### config.mk
export PLATFORM = asap7
export DESIGN_NAME = mod_exp_engine_flat
export DESIGN_NICKNAME = d
export VERILOG_FILES = /design/src/rtl/mod_exp_if.sv /design/src/rtl/mod_exp_engine.sv /design/src/flat_wrapper.sv
export SDC_FILE = /design/constraint.sdc
export NUM_CORES = 1
export LEC_CHECK = 0
export BUFFER_PORTS_ARGS = -buffer_cell BUFx2_ASAP7_75t_R
export CORE_MARGIN = 1.2
export CORE_UTILIZATION = 55
export CORNER = TC
export DETAILED_ROUTE_END_ITERATION = 10
export GPL_TIMING_DRIVEN = 0
export PLACE_DENSITY = 0.82
export SYNTH_ARGS = -nofsm -noshare
export SYNTH_HDL_FRONTEND = slang
export SYNTH_SLANG_ARGS = --single-unit
### constraint.sdc
# times in ps, capacitances in fF
create_clock -name clk -period 980 [get_ports clk]
set_input_delay 147 -clock clk [delete_from_list [all_inputs] [get_ports clk]]
set_output_delay 147 -clock clk [all_outputs]
set_load 2 [all_outputs]
### src/rtl/mod_exp_if.sv
// mod_exp_if: request/response bundle of the modular exponentiation engine.
// The requester drives start and the operands; the engine drives status and result.
interface mod_exp_if #(
   parameter int W = 16
);
   logic          start;
   logic [W-1:0]  M;
   logic [W-1:0]  e;
   logic [W-1:0]  n;
   logic          busy;
   logic          finished;
   logic          err;
   logic [W-1:0]  result;

   modport master (
      output start, M, e, n,
      input  busy, finished, err, result
   );

   modport slave (
      input  start, M, e, n,
      output busy, finished, err, result
   );
endinterface

### src/rtl/mod_exp_engine.sv
// mod_exp_engine: result = M^e mod n, left-to-right binary square-and-multiply
// built on a bit-serial interleaved (Blakley) modular multiplier.
// Each multiplier cycle is a shift, an add and two conditional subtracts.
// Optional feature: define MOD_EXP_CONST_TIME_EN to run MULT for every
// exponent bit (discarding the product on zero bits), making latency
// independent of the exponent.
module mod_exp_engine #(
   parameter int W  = 16,
   parameter int CW = 5
) (
   input  logic   clk,
   input  logic   reset,
   mod_exp_if.slave bus
);

   localparam logic [2:0] S_IDLE   = 3'd0;
   localparam logic [2:0] S_REDUCE = 3'd1;
   localparam logic [2:0] S_SQUARE = 3'd2;
   localparam logic [2:0] S_MULT   = 3'd3;
   localparam logic [2:0] S_DONE   = 3'd4;

   // One interleaved multiply step: acc' = (2*acc + bit*a) mod n, with acc, a < n.
   // Two extra bits of headroom keep 2*acc + a from overflowing.
   function automatic logic [W-1:0] modmul_step(
      input logic [W-1:0] acc,
      input logic [W-1:0] a,
      input logic         b_bit,
      input logic [W-1:0] modulus
   );
      logic [W+1:0] t;
      logic [W+1:0] nn;
      nn = {2'b00, modulus};
      t  = {1'b0, acc, 1'b0};
      if (t >= nn) t = t - nn;
      if (b_bit)   t = t + {2'b00, a};
      if (t >= nn) t = t - nn;
      return t[W-1:0];
   endfunction

   logic [2:0]    state_q,    state_d;
   logic [W-1:0]  m_q,        m_d;
   logic [W-1:0]  e_q,        e_d;
   logic [W-1:0]  n_q,        n_d;
   logic [W-1:0]  base_q,     base_d;
   logic [W-1:0]  r_q,        r_d;
   logic [W-1:0]  acc_q,      acc_d;
   logic [CW-1:0] cnt_q,      cnt_d;
   logic [CW-1:0] j_q,        j_d;
   logic          busy_q,     busy_d;
   logic          finished_q, finished_d;
   logic          err_q,      err_d;
   logic [W-1:0]  result_q,   result_d;

   logic [W-1:0]  op_a;
   logic [W-1:0]  op_b;
   logic [W-1:0]  b_shift;
   logic [W-1:0]  e_shift;
   logic [W-1:0]  step;
   logic          last_step;
   logic          e_bit;

   // Multiplier operand selection: the operands stay constant for a whole
   // multiply because R and base only change on its final cycle.
   always_comb begin
      op_a = '0;
      op_b = '0;
      case (state_q)
         S_REDUCE: begin op_a = W'(1); op_b = m_q; end
         S_SQUARE: begin op_a = r_q;   op_b = r_q; end
         S_MULT:   begin op_a = base_q; op_b = r_q; end
         default:  begin op_a = '0;    op_b = '0;  end
      endcase
      b_shift   = op_b >> cnt_q;
      e_shift   = e_q >> j_q;
      e_bit     = e_shift[0];
      last_step = (cnt_q == '0);
      step      = modmul_step(acc_q, op_a, b_shift[0], n_q);
   end

   // Next-state logic for the control FSM and the exponentiation datapath.
   always_comb begin
      state_d    = state_q;
      m_d        = m_q;
      e_d        = e_q;
      n_d        = n_q;
      base_d     = base_q;
      r_d        = r_q;
      acc_d      = acc_q;
      cnt_d      = cnt_q;
      j_d        = j_q;
      busy_d     = busy_q;
      finished_d = 1'b0;
      err_d      = err_q;
      result_d   = result_q;

      case (state_q)
         S_IDLE: begin
            if (bus.start) begin
               m_d    = bus.M;
               e_d    = bus.e;
               n_d    = bus.n;
               r_d    = W'(1);
               acc_d  = '0;
               cnt_d  = CW'(W - 1);
               j_d    = CW'(W - 1);
               busy_d = 1'b1;
               if (bus.n < W'(2)) begin
                  err_d   = 1'b1;
                  state_d = S_DONE;
               end else begin
                  err_d   = 1'b0;
                  state_d = S_REDUCE;
               end
            end
         end

         S_REDUCE, S_SQUARE, S_MULT: begin
            acc_d = step;
            cnt_d = cnt_q - 1'b1;
            if (last_step) begin
               // Multiply finished: restart the accumulator for the next one.
               acc_d = '0;
               cnt_d = CW'(W - 1);
               case (state_q)
                  S_REDUCE: begin
                     base_d  = step;
                     r_d     = W'(1);
                     state_d = S_SQUARE;
                  end
                  S_SQUARE: begin
                     r_d = step;
`ifdef MOD_EXP_CONST_TIME_EN
                     state_d = S_MULT;
`else
                     if (e_bit) begin
                        state_d = S_MULT;
                     end else if (j_q == '0) begin
                        state_d = S_DONE;
                     end else begin
                        j_d = j_q - 1'b1;
                     end
`endif
                  end
                  default: begin
`ifdef MOD_EXP_CONST_TIME_EN
                     // Product is always computed; kept only for set exponent bits.
                     if (e_bit) r_d = step;
`else
                     r_d = step;
`endif
                     if (j_q == '0) begin
                        state_d = S_DONE;
                     end else begin
                        j_d     = j_q - 1'b1;
                        state_d = S_SQUARE;
                     end
                  end
               endcase
            end
         end

         S_DONE: begin
            result_d   = err_q ? '0 : r_q;
            finished_d = 1'b1;
            busy_d     = 1'b0;
            state_d    = S_IDLE;
         end

         default: begin
            state_d = S_IDLE;
            busy_d  = 1'b0;
         end
      endcase
   end

   // State registers; reset aborts any operation immediately.
   always_ff @(posedge clk or posedge reset) begin
      if (reset) begin
         state_q    <= S_IDLE;
         m_q        <= '0;
         e_q        <= '0;
         n_q        <= '0;
         base_q     <= '0;
         r_q        <= '0;
         acc_q      <= '0;
         cnt_q      <= '0;
         j_q        <= '0;
         busy_q     <= 1'b0;
         finished_q <= 1'b0;
         err_q      <= 1'b0;
         result_q   <= '0;
      end else begin
         state_q    <= state_d;
         m_q        <= m_d;
         e_q        <= e_d;
         n_q        <= n_d;
         base_q     <= base_d;
         r_q        <= r_d;
         acc_q      <= acc_d;
         cnt_q      <= cnt_d;
         j_q        <= j_d;
         busy_q     <= busy_d;
         finished_q <= finished_d;
         err_q      <= err_d;
         result_q   <= result_d;
      end
   end

   assign bus.busy     = busy_q;
   assign bus.finished = finished_q;
   assign bus.err      = err_q;
   assign bus.result   = result_q;

endmodule

### src/flat_wrapper.sv
// flat-port wrapper written by rule: the top's interface ports become plain ports
module mod_exp_engine_flat 
#(
   parameter int W  = 16,
   parameter int CW = 5
)
  (clk, reset, bus_start, bus_M, bus_e, bus_n, bus_busy, bus_finished, bus_err, bus_result);
  mod_exp_if #(.W(W)) bus_i ();
  input  logic clk;
  input  logic reset;
  input wire logic [$bits(bus_i.start)-1:0] bus_start;
  input wire logic [$bits(bus_i.M)-1:0] bus_M;
  input wire logic [$bits(bus_i.e)-1:0] bus_e;
  input wire logic [$bits(bus_i.n)-1:0] bus_n;
  output wire logic [$bits(bus_i.busy)-1:0] bus_busy;
  output wire logic [$bits(bus_i.finished)-1:0] bus_finished;
  output wire logic [$bits(bus_i.err)-1:0] bus_err;
  output wire logic [$bits(bus_i.result)-1:0] bus_result;
  assign bus_i.start = bus_start;
  assign bus_i.M = bus_M;
  assign bus_i.e = bus_e;
  assign bus_i.n = bus_n;
  assign bus_busy = bus_i.busy;
  assign bus_finished = bus_i.finished;
  assign bus_err = bus_i.err;
  assign bus_result = bus_i.result;
  mod_exp_engine #(.W(W), .CW(CW)) u_core (.clk(clk), .reset(reset), .bus(bus_i));
endmodule
==> results of run 1 <==
repair_timing:
action                                  4_1_cts  5_1_grt
gates resized for setup                       4        3
pin swaps                                     8        6
cloned                                        0        0
endpoints found under the setup margin       48       48
setup buffers                                11        4
critical path, delay by kind of cell (launching register included):
| kind | cells | cell delay, ps |
|---|---|---|
| buf+inv | 7 | 183 |
| simple gates | 2 | 44 |
| flops | 1 | 69 |
| fa+ha+maj | 4 | 124 |
| compound gates | 14 | 513 |
Yosys cell counts, types with 10 or more instances:
| library cell | count |
|---|---|
| DFFASRHQNx1_ASAP7_75t_R | 128 |
| AO21x1_ASAP7_75t_R | 78 |
| OR5x1_ASAP7_75t_R | 11 |
| AO221x1_ASAP7_75t_R | 22 |
| OAI22x1_ASAP7_75t_R | 38 |
| AO22x1_ASAP7_75t_R | 15 |
| OAI21x1_ASAP7_75t_R | 37 |
| AND2x2_ASAP7_75t_R | 87 |
| AND3x1_ASAP7_75t_R | 72 |
| NAND3x1_ASAP7_75t_R | 13 |
| OA21x2_ASAP7_75t_R | 97 |
| AOI211x1_ASAP7_75t_R | 10 |
| OR4x1_ASAP7_75t_R | 23 |
| OA211x2_ASAP7_75t_R | 36 |
| MAJx2_ASAP7_75t_R | 21 |
| AND4x1_ASAP7_75t_R | 20 |
| OA22x2_ASAP7_75t_R | 16 |
| NAND2x1_ASAP7_75t_R | 86 |
| AO211x2_ASAP7_75t_R | 15 |
| XNOR2x2_ASAP7_75t_R | 57 |
| OR3x1_ASAP7_75t_R | 80 |
| NOR2x1_ASAP7_75t_R | 25 |
| OR2x2_ASAP7_75t_R | 49 |
| AO32x1_ASAP7_75t_R | 11 |
| BUFx2_ASAP7_75t_R | 77 |
| AOI21x1_ASAP7_75t_R | 33 |
| INVx1_ASAP7_75t_R | 106 |
sequential cells by signal (all words and copies together) (netlist names):
register	flops
u_core.e_q	16
u_core.bus.finished	1
u_core.j_q	5
u_core.bus.busy	1
u_core.cnt_q	5
u_core.base_q	16
u_core.m_q	16
u_core.n_q	16
u_core.bus.err	1
u_core.r_q	16
u_core.bus.result	16
u_core.acc_q	16
u_core.state_q	3
routing by layer:
| metal | GRT usage, % | vias to the layer above | wire (µm) |
|---|---|---|---|
| M4 | 3.96 | 106 | 713 |
| M5 | 2.32 | 8 | 89 |
| M6 | 0 | 0 | 9 |
| M7 | 0 | - | 0 |
| M1 | - | 5243 | - |
| M3 | 26.8 | 1352 | 2250 |
| M2 | 30.4 | 8095 | 1480 |
metrics by stage:
step                cells  util [%]  hold slack, ps  area, µm²  TNS, ps
finish               1732      63.8            56.8        200        0
global placement     1685      61.2            56.2        192    -1994
CTS                  1729      63.6            56.8        200        0
detailed placement   1687      61.5            57.1        193    -2330
floorplan            1486         -            54.8        183        0
global route         1732      63.8            58.4        200        0
layout make-up:
class	count	area, µm²	share of cell area, %
sequential	128	48.5	24.3
buffer	91	7.41	3.70
timing repair buffer	86	7.33	3.67
inverter	108	4.81	2.41
multi-input combinational	1030	117	58.5
tie	128	5.60	2.80
clock buffer	19	3.78	1.89
tap	130	3.79	1.90
clock inverter	12	1.82	0.911
cells by family (layout without fill, tap and decap cells):
logic type	Yosys count	in the layout	synth area share, %
and+or+nand+nor	486	486	25.6
AOI/OAI and AO/OA	445	445	31.4
buffers and inverters	200	316	6.88
DFF	128	128	27.3
xor gates and xnor gates	72	72	6.56
adders and majority gates	27	27	2.24
other	1	128	0.0246
worst paths after layout:
check                                              endpoint  slack [ps]
max                              u_core.r_q[14]$_DFFE_PP0P_          24
min                        u_core.bus.result[3]$_DFFE_PP0P_          57
max reg2reg                      u_core.r_q[14]$_DFFE_PP0P_          24
min reg2reg                u_core.bus.result[3]$_DFFE_PP0P_          57
max in group asynchronous  u_core.bus.result[5]$_DFFE_PP0P_         801
min in group asynchronous      u_core.acc_q[13]$_DFFE_PP0P_          76
==> results summary, run 1 <==
The run finished with clean final reports. The top-area cell type share of the netlist area came out at 27.3%. The die covers 415 µm². The hold buffer count at CTS came out at 0. The start point of the critical path is u_core.n_q[12]$_DFFE_PP0P_.

The post-detailed-routing wire length came out at 4.54 mm. The routed length per instance came out at 2.62 µm. The largest fanout on the critical path came out at 10. The routed layout has 14804 vias. The part of the cycle the worst path needs is 97.5%. The remaining max-slew budget at the tightest pin is 57.2%. Once detail routing completed, the nets flagged for antenna violations numbered 0. The tree built by TritonCTS fans out to 128 sinks. Data arrives at the worst endpoint at 1032 ps. Across the run, the number of max-cap violations was 0. The floorplan die width is 20.4 µm. The H-tree depth reported by CTS is 4. The final max-slew violation count came to 0. The remaining global-route overflow came out at 0. The post-synthesis cell count came out at 1359. The final-stage net count came out at 1647. The category of the critical setup timing path is register to register. Summed over all instances, the cell type with the most area after synthesis is DFFASRHQNx1_ASAP7_75t_R.

The global-route wire length before repair came out at 6.84 mm. At the pin with the least slew margin, the transition time is 137 ps. The repair_antennas step left the layout with diodes totalling 0. In this run the worst hold path is classified as register to register. The number of cell instances on the worst register-to-register path came out at 27. Along the worst hold path, the cell count comes to 1. TritonCTS built the clock tree. The total CTS buffers came out at 17.

The filler cell count in the final layout came out at 1570. The final clock skew came out at 6.62 ps. The synthesized cell area is 177 µm². The final critical path time including I/O delays and setup came out at 956 ps. STA classifies the critical path startpoint as a register. The largest single stage delay on the critical path is 69 ps.

The number of buffers on the longest clock path came out at 2. The number of warning messages in the yosys log is 1. The first routing iteration left 459 violations. The number of global-route vias before repair came to 12677. The largest net degree at the start of global routing is 55. Setup repair after global routing left no endpoint under its margin. The most common cell after layout, fill and taps aside is BUFx2_ASAP7_75t_R. The flop and latch count out of synthesis is 128.

For the worst setup path, the data required time is 1056 ps. Routability-driven placement finished with a final weighted congestion of 0.635. Ranked by total cell area, the synthesized netlist is headed by DFFASRHQNx1_ASAP7_75t_R 27%, OA21x2_ASAP7_75t_R 5.6%, XNOR2x2_ASAP7_75t_R 5.2%, AND2x2_ASAP7_75t_R 4.3%, NAND2x1_ASAP7_75t_R 4.2%. The synthesized netlist contains 48 unique library cells. The I/O pin total is 70.

The detailed placer's ending HPWL is 3.58 mm. The cell seen most often among critical-path stages is FAx1_ASAP7_75t_R. The area of the core is 314 µm². The sequential area share after synthesis came out at 27.3%. The layout cell share with drive strength beyond 1 came out at 39.5%. The tree is rooted in a BUFx4_ASAP7_75t_R. The die span in y came out at 20.4 µm. For this run, the leading register cell type out of synthesis is DFFASRHQNx1_ASAP7_75t_R. The number of remaining DRC errors came out at 0. The number of hold violations in the final report is 0.

The minimum setup slack in the final design is 24.2 ps. The post-synthesis async set-or-reset flop share came out at 100%. The maximum achievable frequency came out at 1050 MHz.

The worst register-to-register path begins at u_core.n_q[12]$_DFFE_PP0P_. The library cells used most frequently in the layout, excluding fill and tap cells, are 145 x BUFx2_ASAP7_75t_R, 128 x DFFASRHQNx1_ASAP7_75t_R, 128 x TIEHIx1_ASAP7_75t_R. The layout-stage area growth over the synthesis result is 12.7%.

Prior to clock tree synthesis, the placed netlist has a worst setup slack of -79.1 ps. Global routing consumed, over all layers together, 13.1% of the routing resources. The critical path capture point type is a register. At the later pin of the worst-skew pair, clock insertion delay measures 86 ps. Setup violations remaining at the end of the flow were counted as 0. The initial utilization of the core area, before any placement, comes to 56.6%.

Port buffering added 69 buffers. The clock transition at the registers of the reported paths is 15 ps. Among all stages on the critical path, the largest delay is contributed by DFFASRHQNx1_ASAP7_75t_R. The startpoint of the tightest hold check path is u_core.bus.result[3]$_DFFE_PP0P_. Using the TritonRoute via totals, the vias-per-cell ratio works out to 8.55. The mean instance size in the synthesized netlist is 0.131 µm².

The number of iterations in the first detailed-routing pass came out at 4. The row count came out at 65.
Power of run 1 is left out: the tool's default activity adds up to more than one toggle a clock period on the data nets, which glitch-free logic cannot reach.
==> run 2, diff against run 1 <==
clock period = 860 ps   (was 980 ps; I/O delays follow)
==> results summary, run 2 (synthesized netlist as in run 1, its figures left out) <==
The checks that failed: setup timing. The total CTS buffers came out at 17 (unchanged). The post-detailed-routing wire length is 4.58 mm (was 4.54 mm). The row count came out at 65 (unchanged). The number of buffers added on ports is 69 (unchanged). The layout cell share with drive strength beyond 1 came to 40.6% (was 39.5%).

Highest-count cells in the layout ignoring fill and taps: 144 x BUFx2_ASAP7_75t_R, 128 x DFFASRHQNx1_ASAP7_75t_R, 128 x TIEHIx1_ASAP7_75t_R (was 145 x BUFx2_ASAP7_75t_R, 128 x DFFASRHQNx1_ASAP7_75t_R, 128 x TIEHIx1_ASAP7_75t_R). The final-report setup violation count is 48 (was 0). The count of non-filler cells in the finished layout came out at 1753 (was 1732). The number of antenna-violating nets in the routed design was 0 (unchanged). The slew of the pin with the lowest slew margin came out at 126 ps (was 137 ps).

The class of the tightest hold or removal check was primary input to asynchronous set/reset pin (was register to register). The critical path capture point type is a register (unchanged). The final max-slew violation count came to 0 (unchanged). The cell at the root of the clock tree is BUFx4_ASAP7_75t_R (unchanged). The number of hold violations in the final report came to 0 (unchanged). The final design instance area without fill is 202 µm² (was 200 µm²). The routed length per instance is 2.61 µm (was 2.62 µm). The number of cells in the design after placement is 1687 (unchanged). The routed length on M4 came out at 665 µm (was 713 µm). The largest net degree at the start of global routing came to 60 (was 55). The floorplan die width was 20.4 µm (unchanged). The total number of clock tree sinks is 128 (unchanged). The number of iterations in the first detailed-routing pass came out at 4 (unchanged).

The final clock skew came out at 6.87 ps (was 6.62 ps). The starting density of the core came out at 56.6% (unchanged). Setup repair after global routing missed its margin: true (was false). The I/O pin total is 70 (unchanged). The filler cell count in the final layout is 1588 (was 1570).

The most common cell after layout, fill and taps aside is BUFx2_ASAP7_75t_R (unchanged). The remaining global-route overflow is 0 (unchanged). The first-iteration detailed-routing DRC count was 488 (was 459). The M2 wire length is 1.42 mm (was 1.48 mm). The source-to-sink clock delay at the later pin of the worst-skew pair came out at 87 ps (was 86 ps). The number of global-route vias before repair is 12916 (was 12677). The global-route wire length before repair came out at 6.90 mm (was 6.84 mm). The master of the slowest instance on the critical path is DFFASRHQNx1_ASAP7_75t_R (unchanged).

The remaining max-slew budget at the tightest pin was 60.6% (was 57.2%). The number of maximum-capacitance constraint violations came to 0 (unchanged). The M3 wire length came to 2.35 mm (was 2.25 mm). The endpoint required time on the critical path came out at 934 ps (was 1056 ps).

The end-of-flow core utilization was 64.5% (was 63.8%). The part of the cycle the worst path needs came to 106% (was 97.5%). The final critical path time including I/O delays and setup came out at 910 ps (was 956 ps).

The detailed placer's ending HPWL is 3.57 mm (was 3.58 mm). The maximum achievable frequency was 1100 MHz (was 1050 MHz). The critical path data arrival time is 984 ps (was 1032 ps). The clock tree from TritonCTS is built (unchanged). The via count was 14818 (was 14804). The final-stage net count came to 1668 (was 1647). The layout-stage area growth over the synthesis result is 13.9% (was 12.7%). The minimum setup slack in the final design came to -49.6 ps (was 24.2 ps). The post-detailed-route via-to-cell ratio is 8.45 (was 8.55). The H-tree depth reported by CTS came out at 4 (unchanged).

The total inserted antenna cells was 0 (unchanged). The delay of the slowest cell on the worst path came out at 78 ps (was 69 ps). The die footprint is 415 µm² (unchanged). The category of the critical setup timing path was register to register (unchanged).

The hold buffer count at CTS is 0 (unchanged). The number of buffers on the longest clock path is 2 (unchanged). The type of element launching the critical path was a register (unchanged). The area of the core came to 314 µm² (unchanged). The largest fanout on the critical path was 4 (was 10). The global router's overall resource usage came out at 13.2% (was 13.1%). The clock transition at the registers of the reported paths came out at 15 ps (about the same).

The cell seen most often among critical-path stages is FAx1_ASAP7_75t_R (unchanged). Outcome: finished, violations left (was complete, no violations). The last weighted congestion value of the routability-driven placer came to 0.624 (was 0.635). The worst setup slack after placement came to -163 ps (was -79.1 ps). The die span in y came to 20.4 µm (unchanged). The post-placement cell area is 193 µm² (about the same).

The number of remaining DRC errors is 0 (unchanged).
==> run 2: changes by cell type in the layout (fill, tap and decap cells not counted), moves of 3 or more <==
cell / previous run / this run
INVx4_ASAP7_75t_R: 5 / 2
BUFx10_ASAP7_75t_R: 18 / 21
CKINVDCx5p33_ASAP7_75t_R: 3 / 0
BUFx6f_ASAP7_75t_R: 10 / 14
BUFx3_ASAP7_75t_R: 17 / 34
==> run 2: metal layers <==
metal	vias up	global-route usage (%)	share of wire, %
M7	-	0	0
M6	0	0	0
M5	2	3.14	3.1
M4	125	3.46	15
M3	1331	28.2	51
M2	8071	29.2	31
M1	5289	-	-
==> run 2: worst paths after layout <==
kind	from	to	slack, ps	depth (start not counted)
max	u_core.n_q[0]$_DFFE_PP0P_	u_core.r_q[0]$_DFFE_PP0P_	-50	29
min	reset	u_core.e_q[10]$_DFFE_PP0P_	50	2
max reg2reg	u_core.n_q[0]$_DFFE_PP0P_	u_core.r_q[0]$_DFFE_PP0P_	-50	29
min reg2reg	u_core.bus.result[0]$_DFFE_PP0P_	u_core.bus.result[0]$_DFFE_PP0P_	56	1
max in group asynchronous	reset	u_core.acc_q[5]$_DFFE_PP0P_	721	3
min in group clk	u_core.bus.result[0]$_DFFE_PP0P_	u_core.bus.result[0]$_DFFE_PP0P_	56	1
==> run 2: final cells by class <==
| class | instances | area [µm²] | share of cell area, % |
|---|---|---|---|
| buffer | 90 | 7.54 | 3.73 |
| clock buffer | 25 | 4.71 | 2.33 |
| clock inverter | 6 | 0.510 | 0.252 |
| inverter | 108 | 4.83 | 2.39 |
| multi-input combinational | 1032 | 117 | 58.1 |
| sequential | 128 | 48.5 | 24.0 |
| tap | 130 | 3.79 | 1.87 |
| tie | 128 | 5.60 | 2.77 |
| timing repair buffer | 106 | 9.32 | 4.61 |
==> run 2: critical path: cells and delay by family, from the launching register on <==
kind	cells	cell delay [ps]
flops	1	78
buf+inv	6	128
fa+ha+maj	6	187
compound gates	10	291
xor+xnor	2	76
simple gates	5	128
==> run 2: through the flow <==
stage | TNS (ps) | hold slack [ps]
6_report | -1543 | 50.2
5_1_grt | -2673 | 46.8
4_1_cts | -2043 | 48.8
3_5_place_dp | -6191 | 57.0
3_3_place_gp | -6015 | 56.2
2_1_floorplan | -1712 | 54.8
==> run 2: timing repair <==
| action | CTS | global route |
|---|---|---|
| resized for setup | 8 | 5 |
| gates cloned | 2 | 0 |
| pin swaps | 37 | 22 |
| endpoints found under the setup margin | 48 | 48 |
| setup buffers | 24 | 13 |
Power of run 2 is left out for the same reason.
==> run 3, diff against run 2 <==
ABC_AREA = 1   (was default)
==> results summary, run 3 <==
Outcome: complete, no violations (was finished, violations left). The starting density of the core is 56.0% (was 56.6%). The top-area cell type share of the netlist area is 27.8% (was 27.3%). The maximum achievable frequency came out at 1190 MHz (was 1100 MHz).

The total CTS buffers is 17 (unchanged). The first-iteration detailed-routing DRC count came to 294 (was 488). The mean instance size in the synthesized netlist came out at 0.120 µm² (was 0.131 µm²). Synth top area cells: DFFASRHQNx1_ASAP7_75t_R 28%, OAI21x1_ASAP7_75t_R 11%, AOI21x1_ASAP7_75t_R 9.7%, NOR2x1_ASAP7_75t_R 7.3%, NAND2x1_ASAP7_75t_R 6.6% (was DFFASRHQNx1_ASAP7_75t_R 27%, OA21x2_ASAP7_75t_R 5.6%, XNOR2x2_ASAP7_75t_R 5.2%, AND2x2_ASAP7_75t_R 4.3%, NAND2x1_ASAP7_75t_R 4.2%). The category of the critical setup timing path is register to register (unchanged). The slew of the pin with the lowest slew margin came to 113 ps (was 126 ps). The number of cells in the design after placement was 1787 (was 1687).

The H-tree depth reported by CTS was 4 (unchanged). The clock transition at the registers of the reported paths came to 16 ps (was 15 ps). The largest fanout on the critical path is 10 (was 4). The delay of the slowest cell on the worst path came to 74 ps (was 78 ps). The global router's overall resource usage came out at 11.5% (was 13.2%). The power per cell area came out at 1530 mW/mm². The last weighted congestion value of the routability-driven placer was 0.576 (was 0.624). The setup TNS came out at 0 ps (was -1543 ps).

The post-detailed-route via-to-cell ratio came out at 7.24 (was 8.45). The part of the cycle the worst path needs came to 97.7% (was 106%). The type of element launching the critical path is a register (unchanged). The area of the core is 312 µm² (was 314 µm²). The sequential area share after synthesis came out at 27.8% (was 27.3%).

The largest net degree at the start of global routing is 61 (was 60). The number of buffers on the longest clock path is 2 (unchanged). The remaining global-route overflow came out at 0 (unchanged). The number of warning messages in the yosys log is 1 (unchanged). The number of global-route vias before repair came out at 12164 (was 12916). Highest-count cells in the layout ignoring fill and taps: 249 x INVx1_ASAP7_75t_R, 160 x OAI21x1_ASAP7_75t_R, 146 x NOR2x1_ASAP7_75t_R (was 144 x BUFx2_ASAP7_75t_R, 128 x DFFASRHQNx1_ASAP7_75t_R, 128 x TIEHIx1_ASAP7_75t_R). The critical path capture point type is a register (unchanged). The flop and latch count out of synthesis is 128 (unchanged).

The die footprint came out at 409 µm² (was 415 µm²). The total inserted antenna cells came to 0 (unchanged). The routed length per instance is 2.12 µm (was 2.61 µm).

The number of buffers added on ports came out at 69 (unchanged). The number of antenna-violating nets in the routed design is 0 (unchanged). The final-stage net count was 1752 (was 1668). The master of the slowest instance on the critical path was DFFASRHQNx1_ASAP7_75t_R (unchanged). The final-report setup violation count is 0 (was 48). The via count is 13298 (was 14818). The worst setup slack after placement is -33.9 ps (was -163 ps). The count of non-filler cells in the finished layout came out at 1838 (was 1753). The post-synthesis async set-or-reset flop share is 100% (unchanged).

The layout-stage area growth over the synthesis result came to 12.7% (was 13.9%). The slack of the worst reg-to-reg path is 20 ps (was -50 ps). The row count came to 65 (unchanged).

The number of distinct library cell variants in the gate-level netlist after synthesis is 38 (was 48). The hold buffer count at CTS came out at 0 (unchanged). The endpoint of the worst register-to-register path is u_core.r_q[3]$_DFFE_PP0P_ (was u_core.r_q[0]$_DFFE_PP0P_). The post-synthesis cell count is 1459 (was 1359). The number of iterations in the first detailed-routing pass was 4 (unchanged). The I/O pin total is 70 (unchanged). The synthesized cell area is 175 µm² (was 177 µm²). The filler cell count in the final layout came out at 1594 (was 1588). In this run the static leakage power is 196 nW.

The number of hold violations in the final report was 0 (unchanged). The class of the tightest hold or removal check is primary input to asynchronous set/reset pin (unchanged). The startpoint of the worst-slack reg-to-reg timing path was u_core.n_q[0]$_DFFE_PP0P_ (unchanged).

The clock tree from TritonCTS was built (unchanged). The floorplan die width is 20.2 µm (was 20.4 µm). The post-detailed-routing wire length came out at 3.89 mm (was 4.58 mm). The cell seen most often among critical-path stages is OAI21x1_ASAP7_75t_R (was FAx1_ASAP7_75t_R). The remaining max-slew budget at the tightest pin came to 64.6% (was 60.6%). The most frequently used flop master after synthesis is DFFASRHQNx1_ASAP7_75t_R (unchanged). The global-route wire length before repair came out at 6.09 mm (was 6.90 mm). The source-to-sink clock delay at the later pin of the worst-skew pair came out at 86 ps (was 87 ps). The worst-case IR drop observed on VDD is 1.12 mV. The layout cell share with drive strength beyond 1 is 20.2% (was 40.6%). List of most frequent post-synthesis cells: 251 x INVx1_ASAP7_75t_R, 160 x OAI21x1_ASAP7_75t_R, 146 x NOR2x1_ASAP7_75t_R (was 128 x DFFASRHQNx1_ASAP7_75t_R, 106 x INVx1_ASAP7_75t_R, 97 x OA21x2_ASAP7_75t_R).

The final critical path time including I/O delays and setup was 840 ps (was 910 ps). The largest area contributor in the synthesized netlist is DFFASRHQNx1_ASAP7_75t_R (unchanged). The minimum setup slack in the final design was 19.7 ps (was -49.6 ps).

The total number of clock tree sinks is 128 (unchanged). The number of remaining DRC errors came to 0 (unchanged). The most common cell after layout, fill and taps aside is INVx1_ASAP7_75t_R (was BUFx2_ASAP7_75t_R). The critical path data arrival time came to 903 ps (was 984 ps). The endpoint required time on the critical path is 922 ps (was 934 ps). The detailed placer's ending HPWL came out at 3.24 mm (was 3.57 mm).

The post-placement cell area is 190 µm² (was 193 µm²). The final max-slew violation count came out at 0 (unchanged). The number of cell instances on the worst register-to-register path is 30 (was 29). The final design instance area without fill came to 197 µm² (was 202 µm²). The number of maximum-capacitance constraint violations is 0 (unchanged). The final clock skew came out at 6.05 ps (was 6.87 ps). The die span in y is 20.2 µm (was 20.4 µm).

The most common cell in the synthesized netlist was INVx1_ASAP7_75t_R (was DFFASRHQNx1_ASAP7_75t_R). The cell at the root of the clock tree is BUFx4_ASAP7_75t_R (unchanged).
[run 3: layer usage]
layer	part of all wire (%)	track usage, %	vias to the layer above	routed length (µm)
M4	12	2.56	53	486
M2	33	26.4	7295	1290
M7	0	0	-	0
M1	-	-	5069	-
M3	53	24.9	881	2050
M5	1.6	1.86	0	63
M6	0	0	0	0
[run 3: stage by stage]
stage | hold WS [ps] | util (%) | power (mW)
6_report | 50.5 | 63.1 | 0.301
5_1_grt | 47.4 | 63.1 | 0.309
4_1_cts | 50.4 | 62.7 | 0.301
3_5_place_dp | 58.4 | 60.9 | 0.120
3_3_place_gp | 56.1 | 60.6 | 0.119
2_1_floorplan | 53.6 | - | 0.114
[run 3: cell families (layout without fill, tap and decap cells)]
| kind of cell | after synthesis | count (layout) | share of synthesized area (%) |
|---|---|---|---|
| AND/OR/NAND/NOR | 459 | 459 | 25.7 |
| flip-flops | 128 | 128 | 27.8 |
| AO/OA/AOI/OAI | 479 | 479 | 30.3 |
| XOR/XNOR | 55 | 55 | 5.05 |
| buffers and inverters | 327 | 449 | 10.1 |
| adder cells (fa/ha/maj) | 10 | 10 | 1.00 |
| other | 1 | 128 | 0.0250 |
[run 3: how the worst max path moves through the flow]
stage	from	endpoint	slack, ps	cells after the start
final	u_core.n_q[0]$_DFFE_PP0P_	u_core.r_q[3]$_DFFE_PP0P_	20	30
after global placement	u_core.acc_q[0]$_DFFE_PP0P_	u_core.base_q[3]$_DFFE_PP0P_	-24	30
after detailed placement	u_core.acc_q[0]$_DFFE_PP0P_	u_core.base_q[3]$_DFFE_PP0P_	-34	30
after floorplan	u_core.acc_q[0]$_DFFE_PP0P_	u_core.acc_q[5]$_DFFE_PP0P_	45	30
after global routing	u_core.n_q[0]$_DFFE_PP0P_	u_core.r_q[3]$_DFFE_PP0P_	-8	30
after CTS	u_core.acc_q[0]$_DFFE_PP0P_	u_core.r_q[3]$_DFFE_PP0P_	0.9	31
[run 3: power by group]
group | leakage, nW | switching [mW] | internal [mW]
sequential | 19.2 | 0 | 0.103
combinational | 169 | 0.0102 | 0.00468
clock | 7.32 | 0.0724 | 0.111
total | 196 | 0.0826 | 0.219
[run 3: layout make-up]
| cell class | count | area [µm²] | share of cell area (%) |
|---|---|---|---|
| well taps | 130 | 3.79 | 1.93 |
| inverters | 261 | 11.6 | 5.91 |
| clock buffers | 25 | 4.58 | 2.33 |
| tie cells | 128 | 5.60 | 2.85 |
| flip-flops and latches | 128 | 48.5 | 24.7 |
| clock inverters | 7 | 0.554 | 0.282 |
| multi-input cells | 1003 | 108 | 55.1 |
| repair buffers | 90 | 7.57 | 3.85 |
| plain buffers | 66 | 6.08 | 3.09 |
[run 3: timing repair]
action,CTS,global route
gates resized for setup,1,0
setup endpoints to repair,46,47
pin swaps,4,6
gates cloned,0,0
setup buffers,4,15
endpoints found under the hold margin,0,0
[run 3: critical path, delay by kind of cell, from the launching register on]
family	cells	cell delay (ps)
AOI/OAI and AO/OA	11	227
buffers and inverters	7	183
adders and majority gates	5	174
and+or+nand+nor	7	143
DFF	1	74
No activity file was read; power rests on OpenSTA's default activity.
